File: src/rtl/uart_pkg.sv
// Shared constants and types for the UART transmit path.
package uart_pkg;

  localparam int UART_DATA_W       = 8;
  localparam int WAIT_BUSY_TIMEOUT = 4;

  typedef enum logic [1:0] {
    IDLE      = 2'd0,
    WAIT_BUSY = 2'd1,
    WAIT_DONE = 2'd2
  } seq_state_e;

endpackage

File: src/rtl/uart_tx_fifo_if.sv
// Producer-side write port of the UART transmit FIFO (valid/ready byte stream).
interface uart_tx_fifo_if;
  import uart_pkg::*;

  logic [UART_DATA_W-1:0] wr_data;
  logic                   wr_valid;
  logic                   wr_ready;

  modport master (output wr_data, output wr_valid, input wr_ready);
  modport slave  (input wr_data, input wr_valid, output wr_ready);

endinterface

File: src/rtl/uart_fifo_ram.sv
// Byte storage for the transmit FIFO: synchronous write, asynchronous read.
module uart_fifo_ram
  import uart_pkg::*;
#(
  parameter int DEPTH_LOG2 = 4
) (
  input  logic                   clk,
  input  logic                   we,
  input  logic [DEPTH_LOG2-1:0]  waddr,
  input  logic [UART_DATA_W-1:0] wdata,
  input  logic [DEPTH_LOG2-1:0]  raddr,
  output logic [UART_DATA_W-1:0] rdata
);

  logic [UART_DATA_W-1:0] mem [2**DEPTH_LOG2];

  // Contents are never reset; only the pointers decide which entries are valid.
  always_ff @(posedge clk) begin
    if (we) mem[waddr] <= wdata;
  end

  assign rdata = mem[raddr];

endmodule

File: src/rtl/uart_tx_fifo.sv
// Byte FIFO plus sequencer that feeds uart_tx one byte at a time through its
// tx_data / tx_start / tx_busy handshake.
module uart_tx_fifo
  import uart_pkg::*;
#(
  parameter int DEPTH_LOG2 = 4
) (
  input  logic                   clk,
  input  logic                   nrst,
  uart_tx_fifo_if.slave          wr,
  input  logic                   flush,
  input  logic                   clr_overflow,
  output logic [DEPTH_LOG2:0]    level,
  output logic                   empty,
  output logic                   full,
  output logic                   overflow,
  output logic [UART_DATA_W-1:0] tx_data,
  output logic                   tx_start,
  input  logic                   tx_busy
);

  localparam logic [DEPTH_LOG2:0] DEPTH   = {1'b1, {DEPTH_LOG2{1'b0}}};
  localparam int                  TO_W    = $clog2(WAIT_BUSY_TIMEOUT);
  localparam logic [TO_W-1:0]     TO_LAST = TO_W'(WAIT_BUSY_TIMEOUT - 1);

  logic [DEPTH_LOG2-1:0]  wr_ptr;
  logic [DEPTH_LOG2-1:0]  rd_ptr;
  logic [UART_DATA_W-1:0] rd_data;
  seq_state_e             state;
  seq_state_e             state_nxt;
  logic [TO_W-1:0]        to_cnt;
  logic                   wr_en;
  logic                   pop;
  logic                   ovf_set;

  // Flags come from the registered level, so wr_ready has no path from tx_busy.
  assign empty       = (level == '0);
  assign full        = (level == DEPTH);
  assign wr.wr_ready = !full && !flush;
  assign wr_en       = wr.wr_valid && wr.wr_ready;
  assign ovf_set     = wr.wr_valid && full;

  uart_fifo_ram #(
    .DEPTH_LOG2 (DEPTH_LOG2)
  ) u_ram (
    .clk   (clk),
    .we    (wr_en),
    .waddr (wr_ptr),
    .wdata (wr.wr_data),
    .raddr (rd_ptr),
    .rdata (rd_data)
  );

  // Pointers and occupancy; flush discards everything not yet handed to uart_tx.
  always_ff @(posedge clk) begin
    if (!nrst) begin
      wr_ptr <= '0;
      rd_ptr <= '0;
      level  <= '0;
    end else begin
      if (wr_en) wr_ptr <= wr_ptr + 1'b1;
      if (flush) begin
        rd_ptr <= wr_ptr;
        level  <= '0;
      end else begin
        if (pop) rd_ptr <= rd_ptr + 1'b1;
        case ({wr_en, pop})
          2'b10:   level <= level + 1'b1;
          2'b01:   level <= level - 1'b1;
          default: level <= level;
        endcase
      end
    end
  end

  // Sticky overflow on a write attempt against a full FIFO; a new set beats clear.
  always_ff @(posedge clk) begin
    if (!nrst)             overflow <= 1'b0;
    else if (ovf_set)      overflow <= 1'b1;
    else if (clr_overflow) overflow <= 1'b0;
  end

  // Sequencer state register plus the WAIT_BUSY watchdog count.
  always_ff @(posedge clk) begin
    if (!nrst) begin
      state  <= IDLE;
      to_cnt <= '0;
    end else begin
      state  <= state_nxt;
      to_cnt <= (state == WAIT_BUSY && state_nxt == WAIT_BUSY) ? to_cnt + 1'b1 : '0;
    end
  end

  // Next state: issue from IDLE, wait for uart_tx to raise busy (or give up), then for it to drop.
  always_comb begin
    state_nxt = state;
    unique case (state)
      IDLE:      if (!empty && !tx_busy && !flush) state_nxt = WAIT_BUSY;
      WAIT_BUSY: begin
        if (tx_busy)                state_nxt = WAIT_DONE;
        else if (to_cnt == TO_LAST) state_nxt = IDLE;
      end
      WAIT_DONE: if (!tx_busy) state_nxt = IDLE;
      default:   state_nxt = IDLE;
    endcase
  end

  // Pop decision: only IDLE issues a byte, and flush suppresses it.
  always_comb begin
    pop = (state == IDLE) && !empty && !tx_busy && !flush;
  end

  // Registered handshake toward uart_tx; the pulse lasts one cycle because pop leaves IDLE.
  always_ff @(posedge clk) begin
    if (!nrst) begin
      tx_start <= 1'b0;
      tx_data  <= '0;
    end else begin
      tx_start <= pop;
      if (pop) tx_data <= rd_data;
    end
  end

endmodule

File: src/flat_wrapper.sv
// flat-port wrapper written by rule: the top's interface ports become plain ports
module uart_tx_fifo_flat import uart_pkg::*;
#(
  parameter int DEPTH_LOG2 = 4
)
  (clk, nrst, flush, clr_overflow, level, empty, full, overflow, tx_data, tx_start, tx_busy, wr_wr_data, wr_wr_valid, wr_wr_ready);
  uart_tx_fifo_if wr_i ();
  input  logic clk;
  input  logic nrst;
  input  logic flush;
  input  logic clr_overflow;
  output logic [DEPTH_LOG2:0] level;
  output logic empty;
  output logic full;
  output logic overflow;
  output logic [UART_DATA_W-1:0] tx_data;
  output logic tx_start;
  input  logic tx_busy;
  input wire logic [$bits(wr_i.wr_data)-1:0] wr_wr_data;
  input wire logic [$bits(wr_i.wr_valid)-1:0] wr_wr_valid;
  output wire logic [$bits(wr_i.wr_ready)-1:0] wr_wr_ready;
  assign wr_i.wr_data = wr_wr_data;
  assign wr_i.wr_valid = wr_wr_valid;
  assign wr_wr_ready = wr_i.wr_ready;
  uart_tx_fifo #(.DEPTH_LOG2(DEPTH_LOG2)) u_core (.clk(clk), .nrst(nrst), .wr(wr_i), .flush(flush), .clr_overflow(clr_overflow), .level(level), .empty(empty), .full(full), .overflow(overflow), .tx_data(tx_data), .tx_start(tx_start), .tx_busy(tx_busy));
endmodule
File: config.mk
export PLATFORM = asap7
export DESIGN_NAME = uart_tx_fifo_flat
export DESIGN_NICKNAME = d
export VERILOG_FILES = /design/src/rtl/uart_pkg.sv /design/src/rtl/uart_tx_fifo_if.sv /design/src/rtl/uart_fifo_ram.sv /design/src/rtl/uart_tx_fifo.sv /design/src/flat_wrapper.sv
export SDC_FILE = /design/constraint.sdc
export NUM_CORES = 1
export LEC_CHECK = 0
export BUFFER_PORTS_ARGS = -buffer_cell BUFx4_ASAP7_75t_R
export CAP_MARGIN = 40
export CORE_MARGIN = 0.5
export CORE_UTILIZATION = 50
export CORNER = TC
export CTS_BUF_LIST = BUFx8_ASAP7_75t_R
export CTS_CLUSTER_DIAMETER = 30
export DETAILED_ROUTE_END_ITERATION = 10
export PLACE_DENSITY_LB_ADDON = 0.08
export SLEW_MARGIN = 25
export SYNTH_ARGS = -nofsm -noshare
export SYNTH_HDL_FRONTEND = slang
export SYNTH_SLANG_ARGS = --single-unit
File: constraint.sdc
# times in ps, capacitances in fF
create_clock -name clk -period 440 [get_ports clk]
set_input_delay 44 -clock clk [delete_from_list [all_inputs] [get_ports clk]]
set_output_delay 44 -clock clk [all_outputs]
set_load 3 [all_outputs]
## After elaboration in Yosys (flattened, before gate mapping)

Memories as Yosys holds them, arrays and structs flattened. A register that Yosys moved wholly into a read port is not among the register bits.
Index checks and enable logic that the tools add are counted.

| word-level totals | value |
|---|---|
| bits in registers | 19 |
| latch bits | 0 |
| RAM bits | 128 |
| memory bits (read-only) | 0 |
| bits of input ports | 14 |
| output and inout port bits | 18 |
| logic and storage cells | 54 |
| memories kept | 1 |

Memory list:

| name | words | width | read ports | clocked after memory_dff | write ports | RTL line | text |
|---|---|---|---|---|---|---|---|
| u_core.u_ram.mem | 16 | 8 | 1 | 1 | 1 | uart_fifo_ram.sv:15 | `logic [UART_DATA_W-1:0] mem [2**DEPTH_LOG2];` |

| cells by class | value |
|---|---|
| add/sub/neg operators | 5 |
| multiply operators | 0 |
| div/mod/pow operators | 0 |
| magnitude comparators | 0 |
| equal/unequal tests | 7 |
| shift operators | 0 |
| muxes and demuxes | 12 |
| bitwise logic cells | 1 |
| reduce and logical (&&, ||, !) cells | 21 |

Operators by type and width:

| kind | count |
|---|---|
| $pmux 5 s2 | 1 |
| $logic_and 1x1->1 | 9 |
| $add 4x1->4 const B | 2 |
| $mux 2 | 4 |
| $mux 4 | 2 |
| $eq 2x1->1 const B | 3 |
| $eq 2x2->1 const B | 3 |
| $pmux 2 s3 | 1 |
| $reduce_bool 2->1 | 3 |
| $add 5x1->5 const B | 1 |
| $eq 5x5->1 const B | 1 |
| $logic_not 1->1 | 5 |
| $logic_not 5->1 | 1 |
| $sub 5x1->5 const B | 1 |
| $mux 1 | 4 |
| $add 2x1->2 const B | 1 |
| $logic_not 2->1 | 1 |
| $reduce_and 2->1 | 1 |
| $reduce_or 2->1 | 1 |
| $not 1->1 | 1 |

## Logic depth before layout (Yosys ltp)

Gate-level depths: netlist (run 1).

| depth | value |
|---|---|
| depth after elaboration | 9 |
| gate-level depth with buffers | 11 |

## Cells and area by module

Synthesis (run 1) repeated with hierarchy kept, for this count alone.

| second synthesis, totals | value |
|---|---|
| cells, all modules | 841 |
| area, all modules | 109.671 µm² |

By module, submodules not included:

| module | instances | cells each | area each (µm²) | seq. area each (µm²) |
|---|---|---|---|---|
| uart_fifo_ram | 1 | 694 | 90.454 | 37.325 |
| uart_tx_fifo | 1 | 147 | 19.216 | 7.873 |

## Least setup slack after synthesis (run 1)

No wires, ideal clock.

| path | value |
|---|---|
| kind | flip-flop to flip-flop |
| start point | reg u_core.level[3] |
| end point | reg u_core.level[3] |
| library setup time | 21.0 ps |
| data arrival time | 386.0 ps |
| data required time | 419.0 ps |
| setup slack | 33.1 ps |
| stages on the path, launching flop included | 12 |
| path buffers | 1 |
| period minus slack after synthesis | 406.9 ps |
| cells stage by stage | DFFHQNx1 AND5x2 OR5x1 BUFx2 NOR2x1 FAx1 INVx1 FAx1 INVx1 NOR3x1 OR3x1 AOI21x1 |

| between the ends | value |
|---|---|
| word-level cells in the longest chain between the ends | 7 |

Ends and longest elaborated chain:

| what | RTL line | text |
|---|---|---|
| from (decl) | uart_tx_fifo.sv:13 | `output logic [DEPTH_LOG2:0] level,` |
| from (signal assigned) | uart_tx_fifo.sv:68 | `2'b10: level <= level + 1'b1;` |
| from (signal assigned) | uart_tx_fifo.sv:69 | `2'b01: level <= level - 1'b1;` |
| from (signal assigned) | uart_tx_fifo.sv:70 | `default: level <= level;` |
| $logic_not 5->1 * | uart_tx_fifo.sv:37 | `assign empty = (level == '0);` |
| via empty | flat_wrapper.sv:13 | `output logic empty;` |
| $logic_not 1->1 * | uart_tx_fifo.sv:110 | `pop = (state == IDLE) && !empty && !tx_busy && !flush;` |
| $logic_and 1x1->1 * (3 in series) | uart_tx_fifo.sv:110 |  |
| $eq 2x1->1 or $eq 2x2->1 (tied branches) | uart_tx_fifo.sv:67 | `case ({wr_en, pop})` |
| $pmux 5 s2 or $reduce_bool 2->1 (tied branches) | -- |  |

Mark *: on every way through the listed nets, which the timed path passes. The rest lies on a longest branch.
A chain may end at the register's enable or synchronous reset.

## Final worst setup path (run 1)

| path | value |
|---|---|
| start point | reg u_core.level[3] |
| end point | reg u_core.level[3] |

| between the ends | value |
|---|---|
| word-level cells in the longest chain between the ends | 7 |

Ends and longest elaborated chain:

| what | RTL line |
|---|---|
| $logic_not 5->1 | uart_tx_fifo.sv:37 |
| $logic_not 1->1 | uart_tx_fifo.sv:110 |
| $logic_and 1x1->1 (3 in series) | uart_tx_fifo.sv:110 |
| $eq 2x1->1 or $eq 2x2->1 (tied branches) | uart_tx_fifo.sv:67 |
| $pmux 5 s2 or $reduce_bool 2->1 (tied branches) | -- |

Parallel ways exist; a longest one is shown, timed or not.

==> out/qor.csv, run 1 <==
stage,metric,value,unit
run_status,status,completed,
cells_and_area,final instance area,111,um^2
drt,via/cell ratio,7.51,
synthesis,post-synthesis xor/xnor area fraction,0.00907,
die,Die Y-Extent,15.6,um
timing,period utilisation layout,0.822,
cells_and_area,fin nets,836,
drt,Routed Antenna Nets,0,
clocking,cts bufs inserted,17,
timing,final setup fails,0,
place,placed wire-length estimate,1.34,mm
synthesis,Syn Nets,850,
setup_path,crit path to,u_core.level[3],
synthesis,Mapped Area,106,um^2
clocking,CTS Sinks,155,
cells_and_area,share of post-route cells with drive strength above 1,0.297,
timing,Max Freq,2.77,GHz
synthesis,#FFs+latches synth,155,
die,die width,15.6,um
drt,via count,7053,
timing,clk_skew,5.25,ps
synthesis,post-synth top area cell,DFFHQNx1,
synthesis,Ys Warns,1,
pwr,sequential power share,0.523,
cells_and_area,most frequent cells in the layout,"DFFHQNx1 (154), NAND2x1 (135), INVx1 (101), AO21x1 (76), OA211x2 (74)",
grt,GRT Util Overall,0.104,
pwr,Switching Fraction,0.250,
drt,DR WL/cell,2.16,um
place,placer congestion estimate,0.562,
drt,Detailed Routing Iterations Pass 1,4,
cells_and_area,Finished Layout Cells,939,
synthesis,synth unique cells,33,
job,Max Cap Viol,0,
place,Placed Cells,907,
cells_and_area,multi-input logic area,50.5,um^2
grt,vias in the first global route,6313,
cells_and_area,Reg area,45.2,um^2
pwr,Gate power share,0.153,
clocking,Max H-tree Level,4,
pwr,Clk network pwr share,0.324,
setup_path,FF-to-FF path depth,10,
clocking,hold_buf cts,0,
synthesis,area share of fa/ha/maj cells after synthesis,0.00385,
die,initial core utilization,0.512,
synthesis,Simple-Gate Fraction of Synth Area,0.218,
synthesis,synth top area cells,"DFFHQNx1 (43%), NAND2x1 (11%), OA211x2 (8.1%)",
grt,largest net degree at the start of global routing,69,
pwr,P per Cell Area,8560,nW/um^2
synthesis,Compound-Gate Fraction of Synth Area,0.245,
clocking,Max Root-Sink Buffers,2,
place,Port Buffers,31,
setup_path,crit start category,flip-flop,
setup_path,crit path kind,flip-flop to flip-flop,
setup_path,"Req. time, crit path",493,ps
synthesis,synthesized instance count,834,
setup_path,Crit Path Max Fanout,5,
timing,Worst slew margin,0.342,
drt,DRT iter0 DRCs,115,
timing,max-slew violations,0,
clocking,worst skew pair latency,64,ps
place,dpl cell area,107,um^2
setup_path,FF-to-FF setup slack,79,ps
pwr,leakage,103,nW
clocking,Post-CTS Repair Setup Buffers,0,
cells_and_area,"commonest non-fill, non-tap cell in the layout",DFFHQNx1,
setup_path,arrival time at the worst endpoint,415,ps
setup_path,CP endpoint kind,flip-flop,
drt,Post-route DRC,0,
setup_path,RR Startpoint,u_core.level[3],
setup_path,Reg-to-Reg End,u_core.level[3],
cells_and_area,Diodes inserted,0,
timing,Sum Neg Setup Slack,0,ps
die,Rows,53,
die,DIE AREA,242,um^2
clocking,CTS tree,done,
grt,grt total ovfl,0,
clocking,post-CTS sizing,0,
timing,final hold viol count,0,
die,total core area,207,um^2
timing,Period minus WS final,361,ps
synthesis,sequential-to-total area share from yosys stat,0.426,
cells_and_area,Layout fillers,1084,
timing,Slew @ Worst Pin,210,ps
setup_path,CP Launch Point,u_core.level[3],
hold_path,worst hold path type,input port to flip-flop,
pwr,internal power,713,uW
timing,unrepaired setup endpoints after global routing,no,
clocking,Clock transition at path regs,18,ps
grt,first-pass GRT wire length,3.19,mm
place,Post-Place Worst Slack,74.1,ps
pwr,maximum vdd ir drop,2.28,mV
synthesis,Yosys top cell area share,0.426,
die,Ports,32,
timing,PnR worst setup slack,78.5,ps
timing,Hold Slack,4.89,ps
pwr,Pwr Total,952,uW
clocking,Root Buffer,BUFx8,
synthesis,Mean Syn Cell Area,0.127,um^2
pwr,NetSw,238,uW
cells_and_area,area growth from synthesis to layout,4.82,%
cells_and_area,fin util,0.537,
synthesis,largest family of logic cells by synthesized area,compound AO/OA/AOI/OAI gates,
drt,WL final,2.02,mm
how the worst min path moves through the flow:
| stage | end | slack, ps | depth (start not counted) | startpoint |
|---|---|---|---|---|
| after CTS | u_core.state[1] | 4 | 2 | tx_busy |
| final | u_core.state[1] | 5 | 2 | tx_busy |
| after global placement | u_core.u_ram.mem[1][4] | 65 | 2 | u_core.u_ram.mem[1][4] |
| after floorplan | u_core.state[1] | 46 | 1 | tx_busy |
| after global routing | u_core.state[1] | 1 | 2 | tx_busy |
| after detailed placement | u_core.u_ram.mem[1][7] | 65 | 2 | u_core.u_ram.mem[1][7] |
cell type report:
class                           count  share of cell area
Timing Repair Buffer               36              0.0334
Inverter                           99              0.0396
Tap cell                          106              0.0278
Sequential cell                   155               0.407
Clock buffer                       20              0.0315
Multi-Input combinational cell    511               0.454
Clock inverter                     12             0.00643
registers in the layout, summed over array words and instances (netlist names):
name and cells:
u_core.wr_ptr 4, u_core.overflow 1, u_core.rd_ptr 4, u_core.level 5, u_core.to_cnt 2, u_core.u_ram.mem 128
u_core.state 2, u_core.tx_start 1, u_core.tx_data 8
cells in the mapped netlist (all sizes together):
master	number
OAI22	1
AOI211	1
NOR2	67
DFFHQN	155
FA	2
OR3	12
AO21	76
OA21	69
XOR2	2
AO32	2
BUF	69
OR5	1
OR4	5
OR2	3
AND3	10
AND5	2
OAI21	5
INV	99
NAND2	135
OA211	74
OA33	16
XNOR2	4
AOI21	2
AND2	10
AND4	10
NOR3	2
power by group through the flow:
stage	logic, mW	registers, mW	clock network [mW]
final	0.146	0.497	0.308
after global routing	0.153	0.499	0.325
after global placement	0.145	0.510	0
after CTS	0.147	0.498	0.312
after floorplan	0.130	0.508	0
after detailed placement	0.146	0.511	0
routing by layer:
layer / global-route usage / routed length, um / up-vias
M1: - / - / 2750
M2: 0.257 / 869 / 3918
M3: 0.202 / 973 / 345
M4: 0.0244 / 143 / 40
M5: 0.0242 / 38 / 0
M6: 0 / 0 / 0
M7: 0 / 0 / -
kinds of logic (layout without fill, tap and decap cells):
family	after synthesis	after routing
and+or+nand+nor	257	257
buffers and inverters	168	167
xor gates and xnor gates	6	6
DFF	155	155
AOI/OAI and AO/OA	246	246
adders and majority gates	2	2
critical path, cell delays in order (launching register included):
cell and delay [ps]:
DFFHQNx1 69, AND5x2 43, OR5x1 53, NOR2x1 27, FAx1 24, INVx1 24, FAx1 22, INVx1 21
NOR3x1 19, OR3x1 35, AOI21x1 12
Note: power is estimated with default switching activity, not from simulation.
==> inputs of run 2 (changes only) <==
- ABC_AREA: not set -> 1
- clock period: 440 -> 330 ps (I/O delays scaled with it)
==> run 2 against run 1 <==
The run now ends with setup timing unresolved. Global-route usage up 1.0 points. Non-clock buffer count up 43. Flip-flop and latch count unchanged. Combinational power up 51%. Sequential power up 29%. Worst hold slack better by 0.13 ps. Design area up 12%. Wire length up 20%.
==> out/qor.csv, run 2 <==
stage,metric,value,unit,change
timing,Period minus WS final,335,ps,-26.1 ps
place,Port Buffers,31,,unchanged
timing,unrepaired setup endpoints after global routing,yes,,
setup_path,critical path cell sequence,NAND2x2 > NOR2x2 > AOI211x1 > NOR2x2 > FAx1 > INVx1 > FAx1 > NOR2x1 > NAND2x1 > NAND2x1 > BUFx3 > OAI21x1 > NOR2x1,,
die,Rows,56,,+5.7%
cells_and_area,fin util,0.544,,+0.00744
synthesis,Ys Warns,1,,unchanged
setup_path,crit start category,flip-flop,,
cells_and_area,largest reg by FF count,u_core.u_ram.mem,,
synthesis,post-synth top area cell,DFFHQNx1,,
timing,Hold Slack,5.02,ps,+0.132 ps
clocking,Max Root-Sink Buffers,2,,unchanged
grt,first-pass GRT wire length,3.71,mm,+16%
run_status,violated checks,setup timing,,
synthesis,Yosys top cell area share,0.391,,-0.0348
setup_path,FF-to-FF path depth,13,,+3
clocking,CTS Sinks,155,,unchanged
die,die width,16.2,um,+4.1%
timing,Worst slew margin,0.521,,+0.179
clocking,cts bufs inserted,17,,unchanged
hold_path,Worst Hold Path EP,u_core.u_ram.mem[7][4],,
grt,GRT Util Overall,0.114,,+0.00998
pwr,maximum vdd ir drop,3.39,mV,+49%
timing,Slew @ Worst Pin,153,ps,-57.3 ps
drt,via/cell ratio,7.23,,-3.8%
hold_path,hold path depth,2,,unchanged
synthesis,synth unique cells,28,,-15%
synthesis,Mapped Area,115,um^2,+8.9%
setup_path,FF-to-FF setup slack,-5,ps,-84 ps
cells_and_area,Finished Layout Cells,1079,,+15%
grt,grt total ovfl,0,,unchanged
synthesis,synthesized instance count,929,,+11%
drt,DR WL/cell,2.25,um,+4.2%
cells_and_area,max reg flops,128,,unchanged
timing,final setup fails,1,,+1
place,Placed Cells,1045,,+15%
drt,DRT iter0 DRCs,121,,+5.2%
setup_path,"slowest stage cell, crit path",DFFHQNx1,,
synthesis,synth top area cells,"DFFHQNx1 (39%), OAI21x1 (14%), AO21x1 (9.2%)",,
clocking,Max H-tree Level,4,,unchanged
run_status,status,"finished, violations left",,
job,Max Cap Viol,0,,unchanged
synthesis,Main synth FF type,DFFHQNx1,,
cells_and_area,Layout fillers,1215,,+12%
grt,largest net degree at the start of global routing,49,,-29%
setup_path,Crit Path Max Fanout,3,,-2
setup_path,crit path kind,flip-flop to flip-flop,,
setup_path,Top delay family on crit path,simple AND/OR/NAND/NOR gates,,
drt,WL final,2.42,mm,+20%
synthesis,sequential-to-total area share from yosys stat,0.391,,-0.0348
setup_path,Critical path buffers and inverters,2,,unchanged
timing,clk_skew,5.11,ps,-0.135 ps
timing,Max Freq,2.98,GHz,+7.8%
place,placer congestion estimate,0.563,,+0.32%
cells_and_area,most frequent cells in the layout,"DFFHQNx1 (154), INVx1 (146), OAI21x1 (139), AO21x1 (121), NAND2x1 (73)",,
clocking,CTS tree,done,,
synthesis,Mean Syn Cell Area,0.124,um^2,-2.3%
place,placed wire-length estimate,1.76,mm,+31%
cells_and_area,Reg area,45.2,um^2,about the same
synthesis,#FFs+latches synth,155,,unchanged
synthesis,Post-synth top cells,"DFFHQNx1 (155), INVx1 (145), OAI21x1 (139)",,
pwr,leakage,116,nW,+12%
drt,via count,7800,,+11%
clocking,Clock transition at path regs,18,ps,about the same
timing,PnR worst setup slack,-5.35,ps,-83.9 ps
grt,vias in the first global route,6981,,+11%
drt,Post-route DRC,0,,unchanged
cells_and_area,area growth from synthesis to layout,7.75,%,
hold_path,hold path start,wr_wr_data[4],,
synthesis,Syn Nets,945,,+11%
clocking,worst skew pair latency,65,ps,about the same
die,initial core utilization,0.505,,-0.00701
setup_path,RR Startpoint,u_core.level[2],,
timing,final hold viol count,0,,unchanged
setup_path,"Req. time, crit path",392,ps,-101 ps
timing,max-slew violations,0,,unchanged
cells_and_area,multi-input logic area,57.0,um^2,+13%
setup_path,CP endpoint kind,flip-flop,,
clocking,Root Buffer,BUFx8,,
die,Die Y-Extent,16.2,um,+4.1%
drt,Detailed Routing Iterations Pass 1,3,,-1
synthesis,"count leader, synth",DFFHQNx1,,
synthesis,ys async rst share,0,,unchanged
die,Ports,32,,unchanged
setup_path,Critical Path Max Stage Delay,62,ps,-7 ps
drt,Routed Antenna Nets,0,,unchanged
cells_and_area,Diodes inserted,0,,unchanged
cells_and_area,"commonest non-fill, non-tap cell in the layout",DFFHQNx1,,
setup_path,arrival time at the worst endpoint,398,ps,-17 ps
setup_path,Reg-to-Reg End,u_core.level[3],,
die,DIE AREA,262,um^2,+8.3%
die,total core area,229,um^2,+10%
timing,period utilisation layout,1.02,,+0.195
cells_and_area,fin nets,971,,+16%
cells_and_area,largest registers,"u_core.u_ram.mem x128, u_core.tx_data x8, u_core.level x5",,
pwr,P per Cell Area,10300,nW/um^2,+20%
hold_path,worst hold path type,input port to flip-flop,,
cells_and_area,share of post-route cells with drive strength above 1,0.198,,-0.0990
==> run 2: cell types whose count changed in the layout (fill, tap and decap cells not counted), moves of 16 or more <==
cell,delta
AO21x1,+45
AOI21x1,+27
BUFx3,+34
INVx1,+45
NAND2x1,-62
OA211x2,-74
OA33x2,-16
OAI21x1,+134
==> run 2: kinds of logic (layout without fill, tap and decap cells) <==
| group | Yosys count | in the layout | synth area share |
|---|---|---|---|
| AO/OA/AOI/OAI | 364 | 364 | 0.338 |
| buffers and inverters | 220 | 258 | 0.116 |
| AND/OR/NAND/NOR | 184 | 184 | 0.145 |
| flip-flops | 155 | 155 | 0.391 |
| XOR/XNOR | 4 | 4 | 0.00556 |
| adder cells (fa/ha/maj) | 2 | 2 | 0.00354 |
==> run 2: per-stage QoR <==
| stage | setup TNS [ps] | total power [mW] | setup WS [ps] | area, um^2 |
|---|---|---|---|---|
| detailed placement | -6.79 | 0.881 | -6.79 | 120 |
| global route | -29.3 | 1.31 | -22.6 | 124 |
| finish | -5.35 | 1.28 | -5.35 | 124 |
| CTS | -7.78 | 1.28 | -7.78 | 124 |
| global placement | -2.13 | 0.878 | -2.13 | 120 |
| floorplan | -78.5 | 0.848 | -42.9 | 116 |
==> run 2: worst max-delay path by stage <==
stage,cells past startpoint,slack [ps],startpoint,to
after floorplan,14,-43,u_core.level[0],u_core.level[3]
after global placement,12,-2,u_core.level[2],u_core.level[3]
after detailed placement,12,-7,u_core.level[2],u_core.level[3]
after CTS,13,-8,u_core.level[2],u_core.level[3]
after global routing,13,-23,u_core.level[2],u_core.level[3]
final,13,-5,u_core.level[2],u_core.level[3]
==> run 2: metal layers <==
layer	GRT usage	wire [um]
M7	0	0
M5	0.0204	32
M3	0.226	1180
M4	0.0275	189
M2	0.281	1020
M6	0	0
==> run 2: worst register-to-register path, stage delays in order, from the launching register on <==
cell and delay, ps:
DFFHQNx1 62, NAND2x2 23, NOR2x2 17, AOI211x1 30
NOR2x2 21, FAx1 24, INVx1 23, FAx1 40
NOR2x1 21, NAND2x1 16, NAND2x1 12, BUFx3 20
OAI21x1 13, NOR2x1 12
==> run 2: layout make-up <==
cell class,instances,share of cell area
Tap cell,112,0.0262
Clock buffer,18,0.0253
Multi-Input combinational cell,554,0.458
Inverter,148,0.0526
Clock inverter,13,0.00937
Timing Repair Buffer,79,0.0647
Sequential cell,155,0.363
==> run 2: what timing repair did <==
action / in CTS / in global routing
endpoints found under the setup margin: 1 / 65
pin swaps: 0 / 7
gates cloned: 0 / 1
gates resized for setup: 0 / 7
setup buffers: 0 / 1
hold buffers: 1 / 0
endpoints found under the hold margin: 1 / 0
==> run 2: power by group <==
group	leakage [nW]	switching (mW)	internal [mW]	total [mW]
clock	5.31	0.213	0.199	0.413
sequential	34.3	0.0255	0.617	0.643
combinational	76.1	0.121	0.100	0.221
==> inputs of run 3 (changes only) <==
- CELL_PAD_IN_SITES_DETAIL_PLACEMENT: not set -> 0
- CELL_PAD_IN_SITES_GLOBAL_PLACEMENT: not set -> 1
- CORE_UTILIZATION: 50 -> 46
==> run 3 against run 2 <==
The flow still finishes with violations (setup timing). Combinational power hardly changed. Maximum frequency decreased by 1.7%. Clock power up 6.1%. Sequential power about the same. Non-clock buffer count grew 5. Die area is 8.1% higher. Setup slack worse by 5.7 ps. Critical path type unchanged. Largest power group unchanged. Highest routed layer unchanged.
==> out/qor.csv, run 3 (synthesis gave the netlist of run 2 again) <==
stage,metric,value,unit,change
run_status,status,"finished, violations left",,
run_status,violated checks,setup timing,,
cells_and_area,"commonest non-fill, non-tap cell in the layout",DFFHQNx1,,
grt,grt total ovfl,0,,unchanged
drt,Routed Antenna Nets,0,,unchanged
clocking,worst skew pair latency,66,ps,about the same
timing,unrepaired setup endpoints after global routing,yes,,
cells_and_area,fin util,0.508,,-0.0359
cells_and_area,share of post-route cells with drive strength above 1,0.206,,+0.00803
pwr,Pwr Total,1.30,mW,+2.1%
timing,period utilisation layout,1.03,,+0.0171
drt,DRT iter0 DRCs,126,,+4.1%
clocking,Max Root-Sink Buffers,2,,unchanged
cells_and_area,area growth from synthesis to layout,8.70,%,
timing,final hold viol count,0,,unchanged
setup_path,CP endpoint kind,flip-flop,,
setup_path,"Req. time, crit path",392,ps,about the same
grt,largest net degree at the start of global routing,49,,unchanged
drt,Detailed Routing Iterations Pass 1,4,,+1
clocking,CTS tree,done,,
hold_path,worst hold path type,input port to flip-flop,,
drt,via/cell ratio,7.27,,+0.59%
drt,Post-route DRC,0,,unchanged
die,total core area,247,um^2,+8.0%
drt,DR WL/cell,2.37,um,+5.3%
grt,busiest grt layer,M2,,
clocking,Root Buffer,BUFx8,,
timing,Slew @ Worst Pin,176,ps,+22.7 ps
timing,max-slew violations,0,,unchanged
timing,clk_skew,5.45,ps,+0.333 ps
hold_path,hold path start,wr_wr_data[2],,
cells_and_area,Diodes inserted,0,,unchanged
timing,Max Freq,2.93,GHz,-1.7%
die,Ports,32,,unchanged
timing,Worst slew margin,0.451,,-0.0708
pwr,leakage,117,nW,+0.94%
clocking,Clock transition at path regs,19,ps,about the same
setup_path,FF-to-FF setup slack,-11,ps,-6 ps
clocking,Max H-tree Level,4,,unchanged
grt,M3 GRT Util,0.222,,-0.00442
timing,Sum Neg Setup Slack,-11.0,ps,-5.65 ps
clocking,cts bufs inserted,17,,unchanged
cells_and_area,final instance area,126,um^2,+0.88%
timing,Period minus WS final,341,ps,+5.65 ps
cells_and_area,largest reg by FF count,u_core.u_ram.mem,,
grt,vias in the first global route,7193,,+3.0%
cells_and_area,fin nets,976,,+0.51%
die,Rows,58,,+3.6%
setup_path,arrival time at the worst endpoint,403,ps,+5 ps
setup_path,CP Launch Point,u_core.level[3],,
setup_path,Crit Path Max Fanout,3,,unchanged
grt,first-pass GRT wire length,3.88,mm,+4.4%
setup_path,crit path kind,flip-flop to flip-flop,,
grt,M4 Use GR,0.0214,,-0.00617
grt,GRT Util Overall,0.111,,-0.00266
setup_path,RR Startpoint,u_core.level[3],,
place,dpl cell area,120,um^2,about the same
setup_path,crit start category,flip-flop,,
place,placer congestion estimate,0.553,,-1.8%
timing,PnR worst setup slack,-11.0,ps,-5.65 ps
pwr,maximum vdd ir drop,4.43,mV,+31%
pwr,P per Cell Area,10400,nW/um^2,+1.2%
drt,WL final,2.58,mm,+6.3%
die,initial core utilization,0.468,,-0.0375
die,die width,16.8,um,+4.0%
clocking,CTS Sinks,155,,unchanged
drt,via count,7919,,+1.5%
die,DIE AREA,284,um^2,+8.1%
cells_and_area,most frequent cells in the layout,"DFFHQNx1 (154), INVx1 (144), OAI21x1 (139), AO21x1 (121), NAND2x1 (73)",,
die,Die Y-Extent,16.8,um,+4.0%
cells_and_area,max reg flops,128,,unchanged
job,Max Cap Viol,0,,unchanged
grt,M2 usage,0.280,,-0.000676
cells_and_area,Layout fillers,1323,,+8.9%
timing,final setup fails,1,,unchanged
place,placed wire-length estimate,1.79,mm,+2.1%
place,Port Buffers,31,,unchanged
place,Post-Place Worst Slack,-8.90,ps,-2.11 ps
cells_and_area,largest registers,"u_core.u_ram.mem x128, u_core.tx_data x8, u_core.level x5",,
-- run 3: metal layers --
layer	wire length, um	vias up
M4	166	34
M6	0	0
M5	29	0
M7	0	-
M1	-	3069
M3	1270	328
M2	1110	4488
-- run 3: cell type report --
cell class	instances	area, um^2	share of cell area
Inverter	148	6.55	0.0522
Tap cell	116	3.38	0.0269
Multi-Input combinational cell	554	57.1	0.455
Timing Repair Buffer	84	8.44	0.0673
Clock buffer	17	2.97	0.0237
Clock inverter	15	1.87	0.0149
Sequential cell	155	45.2	0.360
-- run 3: what timing repair did --
action	4_1_cts	5_1_grt
resized for setup	0	6
hold endpoints to repair	1	0
gates cloned	0	2
pin swaps	0	10
setup endpoints to repair	1	29
setup buffers	0	6
hold buffers	1	0
-- run 3: metrics by stage --
| stage | std cells | hold slack (ps) |
|---|---|---|
| floorplan | 929 | 35.6 |
| global placement | 1049 | 59.7 |
| detailed placement | 1049 | 59.9 |
| CTS | 1082 | 3.33 |
| global route | 1089 | 1.92 |
| finish | 1089 | 5.00 |
-- run 3: critical path, cell delays in order (launching register included) --
cell	delay, ps
DFFHQNx1	62
NAND2x2	23
NOR2x2	17
AOI211x1	28
NOR2x2	21
FAx1	24
INVx1	24
FAx1	42
NOR2x1	21
NAND2x1	16
NAND2x1	12
BUFx3	20
OAI21x1	13
NOR2x1	12
-- run 3: report_power, final --
group	leakage (nW)	internal (mW)	switching, mW
Combinational	76.7	0.101	0.122
Sequential	34.3	0.616	0.0257
Clock	5.81	0.200	0.238
-- run 3: path summary, 6_finish.rpt --
kind,cells after the start,end
max,13,u_core.level[3]
min,2,u_core.u_ram.mem[2][2]
min reg2reg,1,u_core.to_cnt[0]
max reg2reg,13,u_core.level[3]
